This run uses the IHP SG13G2 PDK with a modified .lib file. The gates' delay, capacitance and power values were changed, so the results differ from those of the original IHP SG13G2. The other PDK files (.lef, .gds, wire RC) are unchanged.

## src/rtl/booth_pp_gen_if.sv

```systemverilog
`default_nettype none
// ============================================================================
// Module      : booth_pp_gen_if
// Description : Operand-in / partial-product-out bus of the Booth PP generator.
// Revision    : 1.0 - initial release
// ============================================================================
interface booth_pp_gen_if;
    logic        in_valid;
    logic        in_ready;
    logic [31:0] in_x;
    logic [31:0] in_y;
    logic        out_valid;
    logic        out_ready;
    logic [63:0] P_0;
    logic [63:0] P_1;
    logic [63:0] P_2;
    logic [63:0] P_3;
    logic [63:0] P_4;
    logic [63:0] P_5;
    logic [63:0] P_6;
    logic [63:0] P_7;
    logic [63:0] P_8;
    logic [63:0] P_9;
    logic [63:0] P_10;
    logic [63:0] P_11;
    logic [63:0] P_12;
    logic [63:0] P_13;
    logic [63:0] P_14;
    logic [63:0] P_15;
    logic [15:0] NEG;

    // master = the surrounding datapath (operand source and PP sink)
    modport master (
        output in_valid, in_x, in_y, out_ready,
        input  in_ready, out_valid, NEG,
        input  P_0, P_1, P_2, P_3, P_4, P_5, P_6, P_7,
        input  P_8, P_9, P_10, P_11, P_12, P_13, P_14, P_15
    );

    modport slave (
        input  in_valid, in_x, in_y, out_ready,
        output in_ready, out_valid, NEG,
        output P_0, P_1, P_2, P_3, P_4, P_5, P_6, P_7,
        output P_8, P_9, P_10, P_11, P_12, P_13, P_14, P_15
    );
endinterface
`default_nettype wire

```

## src/rtl/booth_pp_gen.sv

```systemverilog
`default_nettype none
// ============================================================================
// Module      : booth_pp_gen
// Description : Radix-4 Booth partial-product generator, 32x32 signed, two
//               pipeline stages (recode, form). BOOTH_PP_SKID_EN selects a
//               registered in_ready backed by a 1-entry input skid register.
// Revision    : 1.0 - initial release
// ============================================================================
module booth_pp_gen (
    input wire            clk,
    input wire            rst,
    booth_pp_gen_if.slave bus
);
    localparam int c_NUM_PP = 16;

    logic                w_adv1;
    logic                w_adv2;
    logic                w_s1_take;
    logic [31:0]         w_s1_x;
    logic [31:0]         w_s1_y;
    logic [32:0]         w_y_ext;
    logic [c_NUM_PP-1:0] w_one;
    logic [c_NUM_PP-1:0] w_two;
    logic [c_NUM_PP-1:0] w_neg;
    logic [63:0]         w_pp [c_NUM_PP];

    logic                r_v1;
    logic                r_v2;
    logic [63:0]         r_x;
    logic [c_NUM_PP-1:0] r_one;
    logic [c_NUM_PP-1:0] r_two;
    logic [c_NUM_PP-1:0] r_neg;
    logic [63:0]         r_p [c_NUM_PP];
    logic [c_NUM_PP-1:0] r_neg_out;

    assign w_adv2 = !r_v2 || bus.out_ready;
    assign w_adv1 = !r_v1 || w_adv2;

`ifdef BOOTH_PP_SKID_EN
    logic        r_skid_v;
    logic        r_in_ready;
    logic [31:0] r_skid_x;
    logic [31:0] r_skid_y;
    logic        w_in_acc;
    logic        w_skid_v_nxt;

    // A parked beat is older than anything on the bus, so it enters stage 1 first.
    assign w_in_acc     = bus.in_valid && r_in_ready;
    assign w_s1_take    = r_skid_v || w_in_acc;
    assign w_s1_x       = r_skid_v ? r_skid_x : bus.in_x;
    assign w_s1_y       = r_skid_v ? r_skid_y : bus.in_y;
    assign w_skid_v_nxt = !w_adv1 && (r_skid_v || w_in_acc);
    assign bus.in_ready = r_in_ready;

    always_ff @(posedge clk) begin
        if (rst) begin
            r_skid_v   <= 1'b0;
            r_in_ready <= 1'b1;
        end else begin
            r_skid_v   <= w_skid_v_nxt;
            r_in_ready <= !w_skid_v_nxt;
        end
    end

    always_ff @(posedge clk) begin
        if (w_in_acc && !w_adv1) begin
            r_skid_x <= bus.in_x;
            r_skid_y <= bus.in_y;
        end
    end
`else
    assign w_s1_take    = bus.in_valid && w_adv1;
    assign w_s1_x       = bus.in_x;
    assign w_s1_y       = bus.in_y;
    assign bus.in_ready = w_adv1;
`endif

    // Stage 1: recode overlapping triplets {y[2i+1], y[2i], y[2i-1]}, y[-1] = 0.
    assign w_y_ext = {w_s1_y, 1'b0};

    for (genvar i = 0; i < c_NUM_PP; i++) begin : g_recode
        logic [2:0] w_grp;
        assign w_grp    = w_y_ext[2*i+2 : 2*i];
        assign w_one[i] = w_grp[1] ^ w_grp[0];
        assign w_two[i] = (w_grp == 3'b011) || (w_grp == 3'b100);
        assign w_neg[i] = w_grp[2] && !(w_grp[1] && w_grp[0]);
    end

    // Stage 2: negation is one's complement here; the +1 travels on NEG.
    for (genvar i = 0; i < c_NUM_PP; i++) begin : g_form
        logic [63:0] w_mag;
        assign w_mag   = r_one[i] ? r_x : (r_two[i] ? {r_x[62:0], 1'b0} : 64'd0);
        assign w_pp[i] = (r_neg[i] ? ~w_mag : w_mag) << (2 * i);
    end

    always_ff @(posedge clk) begin
        if (rst) begin
            r_v1 <= 1'b0;
            r_v2 <= 1'b0;
        end else begin
            if (w_adv1) begin
                r_v1 <= w_s1_take;
            end
            if (w_adv2) begin
                r_v2 <= r_v1;
            end
        end
    end

    always_ff @(posedge clk) begin
        if (w_adv1 && w_s1_take) begin
            r_x   <= {{32{w_s1_x[31]}}, w_s1_x};
            r_one <= w_one;
            r_two <= w_two;
            r_neg <= w_neg;
        end
    end

    always_ff @(posedge clk) begin
        if (rst) begin
            for (int i = 0; i < c_NUM_PP; i++) begin
                r_p[i] <= 64'd0;
            end
            r_neg_out <= '0;
        end else if (w_adv2 && r_v1) begin
            for (int i = 0; i < c_NUM_PP; i++) begin
                r_p[i] <= w_pp[i];
            end
            r_neg_out <= r_neg;
        end
    end

    assign bus.out_valid = r_v2;
    assign bus.NEG       = r_neg_out;
    assign bus.P_0       = r_p[0];
    assign bus.P_1       = r_p[1];
    assign bus.P_2       = r_p[2];
    assign bus.P_3       = r_p[3];
    assign bus.P_4       = r_p[4];
    assign bus.P_5       = r_p[5];
    assign bus.P_6       = r_p[6];
    assign bus.P_7       = r_p[7];
    assign bus.P_8       = r_p[8];
    assign bus.P_9       = r_p[9];
    assign bus.P_10      = r_p[10];
    assign bus.P_11      = r_p[11];
    assign bus.P_12      = r_p[12];
    assign bus.P_13      = r_p[13];
    assign bus.P_14      = r_p[14];
    assign bus.P_15      = r_p[15];
endmodule
`default_nettype wire

```

## src/flat_wrapper.sv

```systemverilog
// flat-port wrapper written by rule: the top's interface ports become plain ports
module booth_pp_gen_flat 
  (clk, rst, bus_in_valid, bus_in_x, bus_in_y, bus_out_ready, bus_in_ready, bus_out_valid, bus_NEG, bus_P_0, bus_P_1, bus_P_2, bus_P_3, bus_P_4, bus_P_5, bus_P_6, bus_P_7, bus_P_8, bus_P_9, bus_P_10, bus_P_11, bus_P_12, bus_P_13, bus_P_14, bus_P_15);
  booth_pp_gen_if bus_i ();
  input wire clk;
  input wire rst;
  input wire logic [$bits(bus_i.in_valid)-1:0] bus_in_valid;
  input wire logic [$bits(bus_i.in_x)-1:0] bus_in_x;
  input wire logic [$bits(bus_i.in_y)-1:0] bus_in_y;
  input wire logic [$bits(bus_i.out_ready)-1:0] bus_out_ready;
  output wire logic [$bits(bus_i.in_ready)-1:0] bus_in_ready;
  output wire logic [$bits(bus_i.out_valid)-1:0] bus_out_valid;
  output wire logic [$bits(bus_i.NEG)-1:0] bus_NEG;
  output wire logic [$bits(bus_i.P_0)-1:0] bus_P_0;
  output wire logic [$bits(bus_i.P_1)-1:0] bus_P_1;
  output wire logic [$bits(bus_i.P_2)-1:0] bus_P_2;
  output wire logic [$bits(bus_i.P_3)-1:0] bus_P_3;
  output wire logic [$bits(bus_i.P_4)-1:0] bus_P_4;
  output wire logic [$bits(bus_i.P_5)-1:0] bus_P_5;
  output wire logic [$bits(bus_i.P_6)-1:0] bus_P_6;
  output wire logic [$bits(bus_i.P_7)-1:0] bus_P_7;
  output wire logic [$bits(bus_i.P_8)-1:0] bus_P_8;
  output wire logic [$bits(bus_i.P_9)-1:0] bus_P_9;
  output wire logic [$bits(bus_i.P_10)-1:0] bus_P_10;
  output wire logic [$bits(bus_i.P_11)-1:0] bus_P_11;
  output wire logic [$bits(bus_i.P_12)-1:0] bus_P_12;
  output wire logic [$bits(bus_i.P_13)-1:0] bus_P_13;
  output wire logic [$bits(bus_i.P_14)-1:0] bus_P_14;
  output wire logic [$bits(bus_i.P_15)-1:0] bus_P_15;
  assign bus_i.in_valid = bus_in_valid;
  assign bus_i.in_x = bus_in_x;
  assign bus_i.in_y = bus_in_y;
  assign bus_i.out_ready = bus_out_ready;
  assign bus_in_ready = bus_i.in_ready;
  assign bus_out_valid = bus_i.out_valid;
  assign bus_NEG = bus_i.NEG;
  assign bus_P_0 = bus_i.P_0;
  assign bus_P_1 = bus_i.P_1;
  assign bus_P_2 = bus_i.P_2;
  assign bus_P_3 = bus_i.P_3;
  assign bus_P_4 = bus_i.P_4;
  assign bus_P_5 = bus_i.P_5;
  assign bus_P_6 = bus_i.P_6;
  assign bus_P_7 = bus_i.P_7;
  assign bus_P_8 = bus_i.P_8;
  assign bus_P_9 = bus_i.P_9;
  assign bus_P_10 = bus_i.P_10;
  assign bus_P_11 = bus_i.P_11;
  assign bus_P_12 = bus_i.P_12;
  assign bus_P_13 = bus_i.P_13;
  assign bus_P_14 = bus_i.P_14;
  assign bus_P_15 = bus_i.P_15;
  booth_pp_gen u_core (.clk(clk), .rst(rst), .bus(bus_i));
endmodule
```

## config.mk

```make
export PLATFORM = ihp-sg13g2
export DESIGN_NAME = booth_pp_gen_flat
export DESIGN_NICKNAME = d
export VERILOG_FILES = /design/src/rtl/booth_pp_gen_if.sv /design/src/rtl/booth_pp_gen.sv /design/src/flat_wrapper.sv
export SDC_FILE = /design/constraint.sdc
export NUM_CORES = 1
export LEC_CHECK = 0
export ABC_AREA = 1
export BUFFER_PORTS_ARGS = -buffer_cell sg13g2_buf_2
export CORE_MARGIN = 25
export CORE_UTILIZATION = 40
export DETAILED_ROUTE_END_ITERATION = 7
export LIB_FILES = /design/modified/sg13g2_stdcell_typ_1p20V_25C.lib
export PLACE_DENSITY = 0.71
export SLEW_MARGIN = 15
export SYNTH_ARGS = -nofsm -noshare
export SYNTH_HDL_FRONTEND = slang
export SYNTH_SLANG_ARGS = --single-unit
```

## constraint.sdc

```tcl
create_clock -name clk -period 2 [get_ports clk]
set_clock_uncertainty 0.05 [all_clocks]
set_input_delay 0.2 -clock clk [delete_from_list [all_inputs] [get_ports clk]]
set_output_delay 0.2 -clock clk [all_outputs]
set_load 0.02 [all_outputs]
```

## ihp-sg13g2_excerpts/config.mk

```make
# Excerpt of ihp-sg13g2/config.mk
# A value set with ?= is a default, which the design's own settings replace.
export DONT_USE_CELLS += \
sg13g2_lgcp_1 \
sg13g2_sighold \
sg13g2_slgcp_1 \
sg13g2_dfrbp_2
export IO_PLACER_V ?= Metal2
export IO_PLACER_H ?= Metal3
export MIN_ROUTING_LAYER    ?= Metal2
export MAX_ROUTING_LAYER    ?= Metal5
```

## ihp-sg13g2_excerpts/tech.lef

```lef
# Excerpt of ihp-sg13g2/lef/sg13g2_tech.lef
LAYER Metal1
  TYPE ROUTING ;
  DIRECTION HORIZONTAL ;
  PITCH 0.42 ;
  WIDTH 0.16 ;
END Metal1
LAYER Metal2
  TYPE ROUTING ;
  DIRECTION VERTICAL ;
  PITCH 0.48 ;
  WIDTH 0.20 ;
END Metal2
LAYER Metal3
  TYPE ROUTING ;
  DIRECTION HORIZONTAL ;
  PITCH 0.42 ;
  WIDTH 0.20 ;
END Metal3
LAYER Metal4
  TYPE ROUTING ;
  DIRECTION VERTICAL ;
  PITCH 0.48 ;
  WIDTH 0.20 ;
END Metal4
LAYER Metal5
  TYPE ROUTING ;
  DIRECTION HORIZONTAL ;
  PITCH 0.42 ;
  WIDTH 0.20 ;
END Metal5
# Excerpt of ihp-sg13g2/lef/sg13g2_stdcell.lef
SITE CoreSite
  CLASS CORE ;
  SIZE 0.48 BY 3.78 ;
END CoreSite
```

## ihp-sg13g2_excerpts/setRC.tcl

```tcl
# Excerpt of ihp-sg13g2/setRC.tcl
# kohm/um and pF/um, for estimates until the routed wires are extracted.
set_layer_rc -layer Metal2 -resistance 2.53519E-03 -capacitance 1.69121E-04
set_layer_rc -layer Metal3 -resistance 1.54329E-03 -capacitance 1.82832E-04
set_layer_rc -layer Metal4 -resistance 6.31424E-04 -capacitance 1.66454E-04
set_layer_rc -layer Metal5 -resistance 6.84051E-04 -capacitance 8.57431E-05
set_wire_rc -signal -resistance 2.07259E-03 -capacitance 1.73072E-04
set_wire_rc -clock -resistance 2.48603E-03 -capacitance 1.44812E-04
```

## ihp-sg13g2_excerpts/modified/cells.lib

```liberty
/* modified .lib: these are not the original PDK's values */
/* An excerpt, not the whole library; the values are the modified ones that the flow read. It holds,
   for a selection of cell families, the type with the most total area after synthesis (run 1). It
   also covers part of the worst setup path after synthesis (run 1). Delay tables are given for some
   arcs of that path, cut to the rows and columns near its slews and loads. The other tables are
   samples, cut to their first index points. Everything else is left out. */
/* /design/modified/sg13g2_stdcell_typ_1p20V_25C.lib (modified) */
library (sg13g2_stdcell_typ_1p20V_25C) {
  delay_model : table_lookup;
  capacitive_load_unit (1,pf);
  leakage_power_unit : "1pW";
  time_unit : "1ns";
  voltage_unit : "1V";
  nom_voltage : 1.2;
  power_lut_template (POWER_7x7ds1) {
    variable_1 : input_transition_time;
    variable_2 : total_output_net_capacitance;
  }
  lu_table_template (TIMING_DELAY_7x7ds1) {
    variable_1 : input_net_transition;
    variable_2 : total_output_net_capacitance;
  }
  power_lut_template (passive_POWER_7x1ds1) {
    variable_1 : input_transition_time;
  }
  cell (sg13g2_buf_1) {
    area : 7.2576;
    cell_leakage_power : 140.103;
    pin (X) {
      direction : "output";
      function : "A";
      max_capacitance : 0.3;
      internal_power () {
        related_pin : "A";
        rise_power (POWER_7x7ds1) {
          index_1 ("0.0186, 0.0966, 0.174");
          index_2 ("0.001, 0.0234, 0.039");
          values ( \
            "0.0102288, 0.0109627, 0.0109439", \
            "0.00974306, 0.0103446, 0.0104821", \
            "0.00981106, 0.0102524, 0.0102678" \
          );
        }
      }
    }
    pin (A) {
      direction : "input";
      capacitance : 0.00158437;
    }
  }
  cell (sg13g2_buf_16) {
    area : 45.36;
    pin (X) {
      direction : "output";
      function : "A";
      max_capacitance : 4.8;
      timing () {
        related_pin : "A";
        timing_sense : positive_unate;
        timing_type : combinational;
        cell_rise (TIMING_DELAY_7x7ds1) {
          index_1 ("0.0186, 0.0966");
          index_2 ("0.001, 0.3744");
          values ( \
            "0.0391787, 0.0909594", \
            "0.065527, 0.118143" \
          );
        }
      }
    }
    pin (A) {
      direction : "input";
      capacitance : 0.0119349;
    }
  }
  cell (sg13g2_buf_8) {
    area : 23.5872;
    pin (X) {
      direction : "output";
      function : "A";
      max_capacitance : 2.4;
      timing () {
        related_pin : "A";
        timing_sense : positive_unate;
        timing_type : combinational;
        cell_fall (TIMING_DELAY_7x7ds1) {
          index_1 ("0.0186, 0.0966");
          index_2 ("0.001, 0.1872, 0.312");
          values ( \
            "0.0441286, 0.0900088, 0.115011", \
            "0.0701386, 0.116866, 0.14191" \
          );
        }
      }
    }
    pin (A) {
      direction : "input";
      capacitance : 0.00599605;
    }
  }
  cell (sg13g2_dfrbpq_1) {
    area : 48.9888;
    cell_leakage_power : 566.673;
    pin (Q) {
      direction : "output";
      function : "IQ";
      max_capacitance : 0.3;
      timing () {
        related_pin : "CLK";
        timing_sense : non_unate;
        timing_type : rising_edge;
        cell_rise (TIMING_DELAY_7x7ds1) {
          index_1 ("0.0186, 0.0966");
          index_2 ("0.001, 0.0234, 0.039");
          values ( \
            "0.118797, 0.168383, 0.201303", \
            "0.147351, 0.197374, 0.230382" \
          );
        }
      }
    }
    pin (CLK) {
      direction : "input";
      capacitance : 0.00207726;
      internal_power () {
        rise_power (passive_POWER_7x1ds1) {
          index_1 ("0.0186, 0.0966, 0.174");
          values ( \
            "0.0197738, 0.0190823, 0.0191296" \
          );
        }
      }
    }
    pin (D) {
      direction : "input";
      capacitance : 0.00106471;
    }
    pin (RESET_B) {
      direction : "input";
      capacitance : 0.00381499;
    }
    ff (IQ,IQN) {
      clear : "RESET_B'";
      clocked_on : "CLK";
      next_state : "D";
    }
  }
  cell (sg13g2_inv_1) {
    area : 5.4432;
    cell_leakage_power : 68.6735;
    pin (Y) {
      direction : "output";
      function : "!(A)";
      max_capacitance : 0.3;
    }
    pin (A) {
      direction : "input";
      capacitance : 0.00215059;
    }
  }
  cell (sg13g2_inv_4) {
    area : 10.8864;
    pin (Y) {
      direction : "output";
      function : "!(A)";
      max_capacitance : 1.2;
      timing () {
        related_pin : "A";
        timing_sense : negative_unate;
        timing_type : combinational;
        cell_fall (TIMING_DELAY_7x7ds1) {
          index_1 ("0.0186, 0.0966");
          index_2 ("0.001, 0.0936");
          values ( \
            "0.0131743, 0.0584126", \
            "0.025904, 0.0953184" \
          );
        }
      }
    }
    pin (A) {
      direction : "input";
      capacitance : 0.00841583;
    }
  }
  cell (sg13g2_inv_8) {
    area : 18.144;
    pin (Y) {
      direction : "output";
      function : "!(A)";
      max_capacitance : 2.4;
      timing () {
        related_pin : "A";
        timing_sense : negative_unate;
        timing_type : combinational;
        cell_rise (TIMING_DELAY_7x7ds1) {
          index_1 ("0.0186, 0.0966, 0.174");
          index_2 ("0.001, 0.1872");
          values ( \
            "0.0132287, 0.0685486", \
            "0.0243402, 0.102882", \
            "0.0296487, 0.130137" \
          );
        }
      }
    }
    pin (A) {
      direction : "input";
      capacitance : 0.016838;
    }
  }
  cell (sg13g2_nand2_1) {
    area : 7.2576;
    cell_leakage_power : 53.6221;
    pin (Y) {
      direction : "output";
      function : "!(A*B)";
      max_capacitance : 0.3;
      internal_power () {
        related_pin : "B";
        rise_power (POWER_7x7ds1) {
          index_1 ("0.0186, 0.0966, 0.174");
          index_2 ("0.001, 0.0234");
          values ( \
            "0.00364448, 0.00392014", \
            "0.00335947, 0.0036658", \
            "0.00357683, 0.00355059" \
          );
        }
      }
    }
    pin (A) {
      direction : "input";
      capacitance : 0.00288593;
    }
    pin (B) {
      direction : "input";
      capacitance : 0.00297812;
    }
  }
  cell (sg13g2_nand2_2) {
    area : 10.8864;
    pin (Y) {
      direction : "output";
      function : "!(A*B)";
      max_capacitance : 0.6;
      timing () {
        related_pin : "A";
        timing_sense : negative_unate;
        timing_type : combinational;
        cell_rise (TIMING_DELAY_7x7ds1) {
          index_1 ("0.0186, 0.0966");
          index_2 ("0.001, 0.0468");
          values ( \
            "0.0120624, 0.0511489", \
            "0.0229934, 0.0763177" \
          );
        }
      }
    }
    pin (A) {
      direction : "input";
      capacitance : 0.00559162;
    }
    pin (B) {
      direction : "input";
      capacitance : 0.00571313;
    }
  }
  cell (sg13g2_nand3_1) {
    area : 9.072;
    pin (Y) {
      direction : "output";
      function : "!(A*B*C)";
      max_capacitance : 0.3;
      timing () {
        related_pin : "A";
        timing_sense : negative_unate;
        timing_type : combinational;
        cell_fall (TIMING_DELAY_7x7ds1) {
          index_1 ("0.0186, 0.0966");
          index_2 ("0.001, 0.0234, 0.039");
          values ( \
            "0.0259185, 0.106343, 0.161251", \
            "0.0409582, 0.128078, 0.183298" \
          );
        }
      }
      timing () {
        related_pin : "C";
        timing_sense : negative_unate;
        timing_type : combinational;
        cell_fall (TIMING_DELAY_7x7ds1) {
          index_1 ("0.0186, 0.0966");
          index_2 ("0.001, 0.0234, 0.039");
          values ( \
            "0.0337191, 0.113583, 0.168411", \
            "0.0489068, 0.13202, 0.187143" \
          );
        }
      }
    }
    pin (A) {
      direction : "input";
      capacitance : 0.00287977;
    }
    pin (B) {
      direction : "input";
      capacitance : 0.00300949;
    }
    pin (C) {
      direction : "input";
      capacitance : 0.00297917;
    }
  }
  cell (sg13g2_nor2_1) {
    area : 7.2576;
    cell_leakage_power : 88.7281;
    pin (Y) {
      direction : "output";
      function : "!(A+B)";
      max_capacitance : 0.3;
      timing () {
        related_pin : "A";
        timing_sense : negative_unate;
        timing_type : combinational;
        cell_rise (TIMING_DELAY_7x7ds1) {
          index_1 ("0.0186, 0.0966, 0.174");
          index_2 ("0.001, 0.0234");
          values ( \
            "0.0331388, 0.136604", \
            "0.0518324, 0.161192", \
            "0.0619897, 0.182645" \
          );
        }
      }
    }
    pin (A) {
      direction : "input";
      capacitance : 0.00258458;
    }
    pin (B) {
      direction : "input";
      capacitance : 0.0024812;
    }
  }
  cell (sg13g2_o21ai_1) {
    area : 9.072;
    cell_leakage_power : 87.3816;
    pin (Y) {
      direction : "output";
      function : "!((A1+A2)*B1)";
      max_capacitance : 0.3;
      timing () {
        related_pin : "A1";
        timing_sense : negative_unate;
        timing_type : combinational;
        cell_rise (TIMING_DELAY_7x7ds1) {
          index_1 ("0.0186, 0.0966");
          index_2 ("0.001, 0.0234");
          values ( \
            "0.0528048, 0.176665", \
            "0.0753252, 0.202265" \
          );
        }
      }
    }
    pin (A1) {
      direction : "input";
      capacitance : 0.0032704;
    }
    pin (A2) {
      direction : "input";
      capacitance : 0.00324038;
    }
    pin (B1) {
      direction : "input";
      capacitance : 0.00311334;
    }
  }
  cell (sg13g2_tiehi) {
    area : 7.2576;
    cell_leakage_power : 34.259;
    pin (L_HI) {
      direction : "output";
      function : "1";
    }
  }
  cell (sg13g2_xnor2_1) {
    area : 14.5152;
    cell_leakage_power : 231.773;
    pin (Y) {
      direction : "output";
      function : "!(A^B)";
      max_capacitance : 0.3;
      timing () {
        related_pin : "A";
        timing_sense : non_unate;
        timing_type : combinational;
        cell_rise (TIMING_DELAY_7x7ds1) {
          index_1 ("0.0186, 0.0966, 0.174");
          index_2 ("0.001, 0.0234, 0.039");
          values ( \
            "0.0320937, 0.109985, 0.163045", \
            "0.0483433, 0.128964, 0.182239", \
            "0.0584378, 0.145357, 0.199091" \
          );
        }
      }
    }
    pin (A) {
      direction : "input";
      capacitance : 0.00416012;
    }
    pin (B) {
      direction : "input";
      capacitance : 0.00376535;
    }
  }
}
```

Results with the modified .lib:
Cells and area after synthesis (run 1), for the excerpt's cell types --
Instances and area:
- dfrbpq_1 | number 626, area of all instances 30667.0 um2
- nand2_1 | number 2762, area of all instances 20045.5 um2
- nand3_1 | number 1502, area of all instances 13626.1 um2
- buf_1 | number 560, area of all instances 4064.3 um2
- buf_8 | number 147, area of all instances 3467.3 um2
- buf_16 | number 39, area of all instances 1769.0 um2
- o21ai_1 | number 113, area of all instances 1025.1 um2
- xnor2_1 | number 26, area of all instances 377.4 um2
- inv_1 | number 52, area of all instances 283.0 um2
- nor2_1 | number 15, area of all instances 108.9 um2
- nand2_2 | number 2, area of all instances 21.8 um2
- inv_8 | number 1, area of all instances 18.1 um2
- inv_4 | number 1, area of all instances 10.9 um2
- tiehi | number 1, area of all instances 7.3 um2
- other types (5) | number 387, area of all instances 4095.1 um2
- all cells | number 6234, area of all instances 79586.8 um2

Worst setup path after synthesis (run 1), arc by arc --
Ideal clock, no wire load.
Launch: path kind input to register, input arrival 0.2000 ns
Arcs:
- inv_4 | pins A -> Y, edges rise -> fall, input slew 0.0000 ns, fanout 2, load capacitance 0.0083 pF, cell delay 0.0133 ns
- nand2_2 | pins A -> Y, edges fall -> rise, input slew 0.0080 ns, fanout 3, load capacitance 0.0089 pF, cell delay 0.0170 ns
- nand3_1 | pins A -> Y, edges rise -> fall, input slew 0.0243 ns, fanout 1, load capacitance 0.0059 pF, cell delay 0.0447 ns
- buf_8 | pins A -> X, edges fall -> fall, input slew 0.0434 ns, fanout 6, load capacitance 0.0283 pF, cell delay 0.0592 ns
- inv_8 | pins A -> Y, edges fall -> rise, input slew 0.0189 ns, fanout 4, load capacitance 0.0304 pF, cell delay 0.0220 ns
- buf_16 | pins A -> X, edges rise -> rise, input slew 0.0188 ns, fanout 7, load capacitance 0.0668 pF, cell delay 0.0484 ns
- buf_16 | pins A -> X, edges rise -> rise, input slew 0.0213 ns, fanout 7, load capacitance 0.0850 pF, cell delay 0.0517 ns
- buf_16 | pins A -> X, edges rise -> rise, input slew 0.0245 ns, fanout 10, load capacitance 0.0310 pF, cell delay 0.0453 ns
- nand3_1 | pins C -> Y, edges rise -> fall, input slew 0.0154 ns, fanout 1, load capacitance 0.0028 pF, cell delay 0.0397 ns
- nand2_1 | pins A -> Y, edges fall -> rise, input slew 0.0288 ns, fanout 1, load capacitance 0.0011 pF, cell delay 0.0151 ns
End of the path: arrival 0.5564 ns, data required time 1.8644 ns, slack 1.3080 ns

Results with the modified .lib:
==> results.sh, run 1 <==
export IMPL_numCtsBuffers=96
export IMPL_failed_checks="max-fanout violations"
export IMPL_layout_commonest_cell="nand2_1"
export IMPL_grt_use_total=0.120
export IMPL_crit_arrival_ps=1410
export IMPL_critPathKind="in2reg"
export IMPL_hold_viol_final=0
export IMPL_fmax_mhz=751
export IMPL_p_leak_nw=4600
export IMPL_synthSimpleGateAreaFrac=0.427
export IMPL_chipHeight_um=496
export IMPL_nets=7880
export IMPL_drv_fanout=1
export IMPL_dpl_hpwl_um=199000
export IMPL_drive_above_1_share=0.130
export IMPL_diodes=0
export IMPL_max_vdd_ir_drop_mv=18.4
export IMPL_synth_seq_area_share=0.385
export IMPL_area_growth_pct=15.6
export IMPL_synth_distinct_cells=19
export IMPL_worstMarginPinSlew_ps=241
export IMPL_power_frac_comb=0.142
export IMPL_initial_utilization=0.404
export IMPL_synthXorXnorAreaFrac=0.00474
export IMPL_rsz0062_at_grt="no"
export IMPL_grt_max_degree=17
export IMPL_syn_area_um2=79600
export IMPL_synth_compound_area_frac=0.0129
export IMPL_clk_pin_slew_ps=10
export IMPL_ys_ff_latch=626
export IMPL_p_sw_mw=8.22
export IMPL_syn_avg_cell_area_um2=12.8
export IMPL_cts_tree="built"
export IMPL_setup_tns_ps=0
export IMPL_ios=1110
export IMPL_grt_overflow=0
export IMPL_clk_latency_ps=250
export IMPL_slew_violations=0
export IMPL_globalplace_congestion=0.602
export IMPL_htreeDepth=4
export IMPL_grt_pass1_vias=41600
export IMPL_path_max_fanout=8
export IMPL_final_cell_mix="2762 x nand2_1, 1502 x nand3_1, 891 x buf_2, 732 x buf_1"
export IMPL_min_period_ps=1330
export IMPL_period_share=0.666
export IMPL_synthCells=6234
export IMPL_die_area_um2=246000
export IMPL_rows=117
export IMPL_die_w_um=496
export IMPL_swShare=0.144
export IMPL_vias=44100
export IMPL_yosys_warnings=1
export IMPL_drt_iter0_markers=3315
export IMPL_outcome="finished with violations"
export IMPL_first_pass_iters=5
export IMPL_cts_sinks=626
export IMPL_synth_comb_area_leader="simple AND/OR/NAND/NOR gates"
export IMPL_clkPwrFrac=0.281
export IMPL_grt_pass1_wl_um=335000
export IMPL_pwr_share_seq=0.577
export IMPL_setup_viol_count_final=0
export IMPL_clk_path_buf_depth=3
export IMPL_tap_cells=0
export IMPL_cap_violations=0
export IMPL_portBuffers=869
export IMPL_slew_headroom=0.904
export IMPL_power_internal_mw=48.9
export IMPL_min_path_type="reg2reg"
export IMPL_wl_um=239000
export IMPL_synth_area_mux_share=0
export IMPL_ant_nets=0
export IMPL_p_per_area_nw_per_um2=620
export IMPL_critPathLaunchType="primary input"
export IMPL_cp_required_ps=2080
export IMPL_drcViolationCount=0
export IMPL_design_core_area_um2=197000
export IMPL_wl_per_cell_um=30.6
export IMPL_utilization=0.467
export IMPL_cts_root_buf="buf_16"
export IMPL_antenna_found_initial=0
export IMPL_worst_setup_path_end_kind="flop"
export IMPL_vias_per_cell=5.64
## worst max-delay path: stages
cell,delay [ps]
dlygate4sd3_1,250
buf_2,50
inv_2,30
nand3_1,180
inv_8,80
buf_2,100
buf_2,90
buf_1,110
buf_1,110
buf_1,110
nand3_1,70
nand2_1,20
## logic make-up (layout without fill, tap and decap cells)
| kind of cell | Yosys count | count (layout) |
|---|---|---|
| AO/OA/AOI/OAI | 113 | 113 |
| XOR/XNOR | 26 | 26 |
| AND/OR/NAND/NOR | 4302 | 4302 |
| other | 2 | 866 |
| buffers and inverters | 1165 | 1879 |
| flip-flops | 626 | 626 |
## timing repair
| action | in CTS | in global routing |
|---|---|---|
| setup buffers | 0 | 0 |
| gates resized for setup | 0 | 0 |
| hold buffers | 13 | 72 |
| endpoints found under the hold margin | 13 | 76 |
## sequential cells by signal, summed over array words and instances (netlist names)
signal / cells
u_core.r_p: 528
u_core.r_x: 32
u_core.bus.NEG: 16
u_core.r_neg: 16
u_core.r_one: 16
u_core.r_two: 16
u_core.bus.out_valid: 1
u_core.r_v1: 1
## cell usage after synthesis
library cell,count,area share
buf_1,560,0.051
buf_16,39,0.022
buf_2,232,0.026
buf_4,114,0.021
buf_8,147,0.044
dfrbpq_1,626,0.39
inv_1,52,0.0036
inv_2,19,0.0017
inv_4,1,0.00014
inv_8,1,0.00023
nand2_1,2762,0.25
nand2_2,2,0.00027
nand2b_1,21,0.0024
nand3_1,1502,0.17
nor2_1,15,0.0014
o21ai_1,113,0.013
tiehi,1,0.000091
tielo,1,0.000091
xnor2_1,26,0.0047
## power groups by stage
stage	Combinational [mW]	Sequential [mW]	Clock, mW
CTS	7.90	32.9	16.1
floorplan	6.36	33.2	0
finish	8.13	32.9	16.0
detailed placement	7.85	33.1	0
global placement	7.74	33.1	0
global route	8.78	33.0	16.7
## per-stage QoR
step                hold WS, ps  power (mW)  worst slack, ps  cells  instance area (um2)
floorplan                   175        39.5             1310   7098                85900
global placement            141        40.8              709   7629                86200
detailed placement          142        40.9              690   7629                86200
CTS                        3.34        56.9              701   7740                90900
global route               49.8        58.5              549   7812                92000
finish                      144        57.1              668   7812                92000
## worst paths after layout
path / start / to / slack [ps] / cells after the start
worst min register to register: u_core.r_p[0][468] / u_core.r_p[0][468] / 140 / 2
worst max-delay path: rst / u_core.r_p[0][80] / 670 / 12
worst max register to register: u_core.bus.out_valid / u_core.r_p[0][80] / 790 / 10
worst min-delay path: u_core.r_p[0][468] / u_core.r_p[0][468] / 140 / 2
## layout make-up
class                   instances  area, um2
clock buffers                  98       4450
fillers                     12200     105000
inverters                      73        450
multi-input cells            4441      35400
flip-flops and latches        626      30700
tie cells                     866       6290
repair buffers               1708      14800
## metal layers
metal	routed length (um)	share of wire	track usage
Metal2	120000	0.50	0.292
Metal3	103000	0.43	0.188
Metal4	14800	0.062	0.00759
Metal5	713	0.0030	0.000427
Note: power is estimated with default switching activity, not from simulation.
==> inputs of run 2 (changes only) <==
Clock period 2 ns to 1.3 ns, I/O delays scaled along.
Results with the modified .lib:
==> results.sh, run 2 (synthesis results as in run 1) <==
export IMPL_outcome="finished with violations"
export IMPL_failed_checks="max-fanout violations"
export IMPL_grt_overflow=0
export IMPL_drcViolationCount=0
export IMPL_setup_viol_count_final=0
export IMPL_place_area_um2=87100
export IMPL_grt_use_total=0.122
export IMPL_dpl_hpwl_um=203000
export IMPL_totalPowerFinal_mw=88.1
export IMPL_grt_pass1_vias=42600
export IMPL_cts_tree="built"
export IMPL_globalplace_congestion=0.604
export IMPL_die_w_um=496
export IMPL_worst_setup_path_end_kind="flop"
export IMPL_clk_pin_slew_ps=20
export IMPL_chipHeight_um=496
export IMPL_slew_violations=0
export IMPL_cts_sinks=626
export IMPL_drive_above_1_share=0.136
export IMPL_drv_fanout=1
export IMPL_wl_um=242000
export IMPL_crit_arrival_ps=1230
export IMPL_whs_ps=144
export IMPL_ff2ff_path_depth=10
export IMPL_rsz0062_at_grt="no"
export IMPL_antenna_found_initial=0
export IMPL_ant_nets=0
export IMPL_design_core_area_um2=197000
export IMPL_largest_reg_flops=528
export IMPL_final_cell_mix="2762 x nand2_1, 1502 x nand3_1, 956 x buf_2, 776 x buf_1"
export IMPL_p_per_area_nw_per_um2=949
export IMPL_layout_commonest_cell="nand2_1"
export IMPL_final_cells=7916
export IMPL_tap_cells=0
export IMPL_path_max_fanout=8
export IMPL_diodes=0
export IMPL_layout_setup_ws_ps=141
export IMPL_grt_max_degree=17
export IMPL_nets=7984
export IMPL_htreeDepth=4
export IMPL_clk_path_buf_depth=3
export IMPL_setup_tns_ps=0
export IMPL_clk_latency_ps=240
export IMPL_cts_setup_buffers=0
export IMPL_hold_viol_final=0
export IMPL_grt_pass1_wl_um=341000
export IMPL_whs_path_depth=2
export IMPL_period_share=0.892
export IMPL_die_area_um2=246000
export IMPL_vias_per_cell=5.63
export IMPL_drt_iter0_markers=3474
export IMPL_ios=1110
export IMPL_top_register="u_core.r_p"
export IMPL_critPathKind="in2reg"
export IMPL_utilization=0.471
export IMPL_area_growth_pct=16.7
export IMPL_slew_headroom=0.897
export IMPL_fillerInstances=12200
export IMPL_stdcell_area_um2=92900
export IMPL_largestRegisters="u_core.r_p (528), u_core.r_x (32)"
export IMPL_reg2reg_slack_ps=220
export IMPL_worstMarginPinSlew_ps=258
export IMPL_min_path_type="reg2reg"
export IMPL_rows=117
export IMPL_first_pass_iters=5
export IMPL_dp_cells=7738
export IMPL_cp_required_ps=1370
export IMPL_initial_utilization=0.404
export IMPL_numCtsBuffers=96
export IMPL_wl_per_cell_um=30.6
export IMPL_critPathLaunchType="primary input"
export IMPL_p_leak_nw=4580
export IMPL_fmax_mhz=863
export IMPL_pre_cts_slack_ps=147
export IMPL_vias=44600
export IMPL_cts_root_buf="buf_16"
export IMPL_cap_violations=0
export IMPL_max_vdd_ir_drop_mv=40.5
export IMPL_min_period_ps=1160
export IMPL_portBuffers=869
==> run 2: cell types whose count changed in the layout (fill, tap and decap cells not counted), sizes merged <==
cell | previous run | this run
buf | 1721 | 1830
dlygate4sd3 | 85 | 80
==> run 2: worst max-delay path: stages <==
cell	delay (ps)
dlygate4sd3_1	250
buf_2	50
inv_4	20
nand2_2	30
nand2_1	30
nand2_1	30
inv_2	130
buf_2	160
buf_2	80
buf_1	100
buf_1	140
nand2_1	40
nand2_1	20
==> run 2: where the power goes <==
| group | switching (mW) | internal [mW] | total, mW |
|---|---|---|---|
| Combinational | 6.85 | 5.91 | 12.8 |
| Sequential | 0.823 | 49.9 | 50.7 |
| Clock | 5.05 | 19.6 | 24.7 |
| Total | 12.7 | 75.4 | 88.1 |
==> run 2: routing by layer <==
metal   up-vias  global-route usage  wire length, um
Metal5        -                   0              445
Metal1    22500                   -                -
Metal2    20000               0.297           121000
Metal4       82             0.00933            16000
Metal3     1993               0.191           105000
==> run 2: area by class of cell <==
type	count	area [um2]	area share
Inverter	73	450	0.00485
Timing Repair Buffer	1812	15600	0.168
Sequential cell	626	30700	0.330
Multi-Input combinational cell	4441	35400	0.381
Clock buffer	98	4450	0.0479
Tie cell	866	6290	0.0677
==> run 2: worst paths after layout <==
path / endpoint / startpoint
max reg2reg: u_core.r_p[1][500] / u_core.bus.out_valid
min: u_core.r_p[0][96] / u_core.r_p[0][96]
min reg2reg: u_core.r_p[0][96] / u_core.r_p[0][96]
max: u_core.r_p[1][500] / bus_out_ready
==> run 2: what timing repair did <==
| item | 4_1_cts | 5_1_grt |
|---|---|---|
| hold endpoints to repair | 71 | 16 |
| endpoints found under the setup margin | 0 | 0 |
| gates resized for setup | 0 | 0 |
| hold buffers | 73 | 7 |
==> inputs of run 3 (changes only) <==
Settings changed: PLACE_DENSITY 0.71 to not set.
Results with the modified .lib:
==> results.sh, run 3 (synthesis results as in run 1) <==
export IMPL_clk_latency_ps=220
export IMPL_critPathLaunchType="primary input"
export IMPL_setup_viol_count_final=0
export IMPL_drive_above_1_share=0.136
export IMPL_ctsResizeCount=0
export IMPL_design_core_area_um2=197000
export IMPL_die_area_um2=246000
export IMPL_final_cells=7920
export IMPL_worstReg2RegStart="u_core.bus.out_valid"
export IMPL_clk_pin_slew_ps=20
export IMPL_final_cell_mix="2762 x nand2_1, 1502 x nand3_1, 959 x buf_2, 779 x buf_1"
export IMPL_min_path_type="in2reg"
export IMPL_initial_utilization=0.404
export IMPL_largest_reg_flops=528
export IMPL_path_max_fanout=8
export IMPL_ios=1110
export IMPL_outcome="finished with violations"
export IMPL_clk_path_buf_depth=3
export IMPL_stdcell_area_um2=92800
export IMPL_cp_endpoint="u_core.r_p[0][72]"
export IMPL_wl_per_cell_um=30.6
export IMPL_top_register="u_core.r_p"
export IMPL_layout_setup_ws_ps=192
export IMPL_dpl_hpwl_um=202000
export IMPL_crit_arrival_ps=1180
export IMPL_globalplace_congestion=0.583
export IMPL_slew_violations=0
export IMPL_fillerInstances=12300
export IMPL_cp_startpoint="rst"
export IMPL_htreeDepth=4
export IMPL_drt_iter0_markers=3443
export IMPL_first_pass_iters=5
export IMPL_drv_fanout=1
export IMPL_totalPowerFinal_mw=88.0
export IMPL_nets=7986
export IMPL_cts_root_buf="buf_16"
export IMPL_grt_pass1_wl_um=340000
export IMPL_tap_cells=0
export IMPL_ant_nets=0
export IMPL_area_growth_pct=16.6
export IMPL_drcViolationCount=0
export IMPL_hold_viol_final=0
export IMPL_p_leak_nw=4560
export IMPL_vias=44000
export IMPL_fmax_mhz=903
export IMPL_wl_um=242000
export IMPL_cp_required_ps=1380
export IMPL_cts_tree="built"
export IMPL_vias_per_cell=5.56
export IMPL_slew_headroom=0.886
export IMPL_ff2ff_path_depth=10
export IMPL_diodes=0
export IMPL_worstMarginPinSlew_ps=285
export IMPL_grt_max_degree=17
export IMPL_failed_checks="max-fanout violations"
export IMPL_grt_pass1_vias=42200
export IMPL_grt_overflow=0
export IMPL_place_area_um2=87200
export IMPL_worst_setup_path_end_kind="flop"
export IMPL_p_per_area_nw_per_um2=948
export IMPL_layout_commonest_cell="nand2_1"
export IMPL_critPathKind="in2reg"
export IMPL_cts_sinks=626
export IMPL_max_vdd_ir_drop_mv=60.0
export IMPL_period_share=0.852
export IMPL_pre_cts_slack_ps=182
export IMPL_rows=117
export IMPL_die_w_um=496
export IMPL_cap_violations=0
export IMPL_chipHeight_um=496
export IMPL_largestRegisters="u_core.r_p (528), u_core.r_x (32)"
export IMPL_cts_setup_buffers=0
export IMPL_rsz0062_at_grt="no"
export IMPL_cts_hold_buf=74
export IMPL_min_period_ps=1110
export IMPL_numCtsBuffers=96
export IMPL_r2r_end="u_core.r_p[0][266]"
export IMPL_reg2reg_slack_ps=260
export IMPL_dp_cells=7744
export IMPL_portBuffers=869
export IMPL_antenna_found_initial=0
export IMPL_setup_tns_ps=0
export IMPL_grt_use_total=0.122
==> run 3: cell types whose count changed in the layout (fill, tap and decap cells not counted) <==
cell and delta:
buf_1 +3, buf_16 -1, buf_2 +3, buf_8 +1, dlygate4sd3_1 -4, inv_1 +1, inv_2 +1
==> run 3: how the worst min path moves through the flow <==
| stage | depth (start not counted) | slack (ps) | start | to |
|---|---|---|---|---|
| floorplan | 3 | 160 | rst | u_core.bus.out_valid |
| CTS | 5 | 0.5 | bus_in_y[8] | u_core.r_two[4] |
| global placement | 2 | 140 | u_core.r_p[0][473] | u_core.r_p[0][473] |
| global route | 4 | 1 | bus_in_y[4] | u_core.r_one[2] |
| detailed placement | 2 | 140 | u_core.r_p[1][107] | u_core.r_p[1][107] |
| finish | 4 | 60 | bus_in_y[4] | u_core.r_one[2] |
==> run 3: power breakdown <==
part	total, mW	switching (mW)	internal (mW)
Clock	24.6	5.04	19.5
Sequential	50.7	0.845	49.9
Combinational	12.7	6.83	5.91
Total	88.0	12.7	75.3
==> run 3: final cells by class <==
cell class | instances | area [um2] | area share
repair buffers | 1814 | 15600 | 0.168
clock buffers | 98 | 4420 | 0.0477
multi-input cells | 4441 | 35400 | 0.381
inverters | 73 | 450 | 0.00485
tie cells | 866 | 6290 | 0.0677
flip-flops and latches | 626 | 30700 | 0.330
clock inverters | 2 | 12.7 | 0.000137
==> run 3: critical path: stages <==
cell and delay, ps:
dlygate4sd3_1 260, buf_2 50, inv_2 30, nand3_1 110
inv_8 70, buf_2 80, buf_2 80, buf_1 140
buf_1 130, nand3_1 70, nand2_1 20
==> run 3: stage by stage <==
stage	utilization	hold slack (ps)
final	0.471	61.8
after global routing	0.471	0.995
after global placement	0.442	141
after detailed placement	0.442	141
after CTS	0.471	0.460
after floorplan	-	158
==> run 3: layer usage <==
layer / share of wire / global-route usage / routed length (um) / vias up
Metal5: 0.00070 / 0 / 169 / -
Metal1: - / - / - / 22500
Metal2: 0.51 / 0.300 / 124000 / 19900
Metal3: 0.43 / 0.191 / 105000 / 1654
Metal4: 0.055 / 0.00665 / 13200 / 24
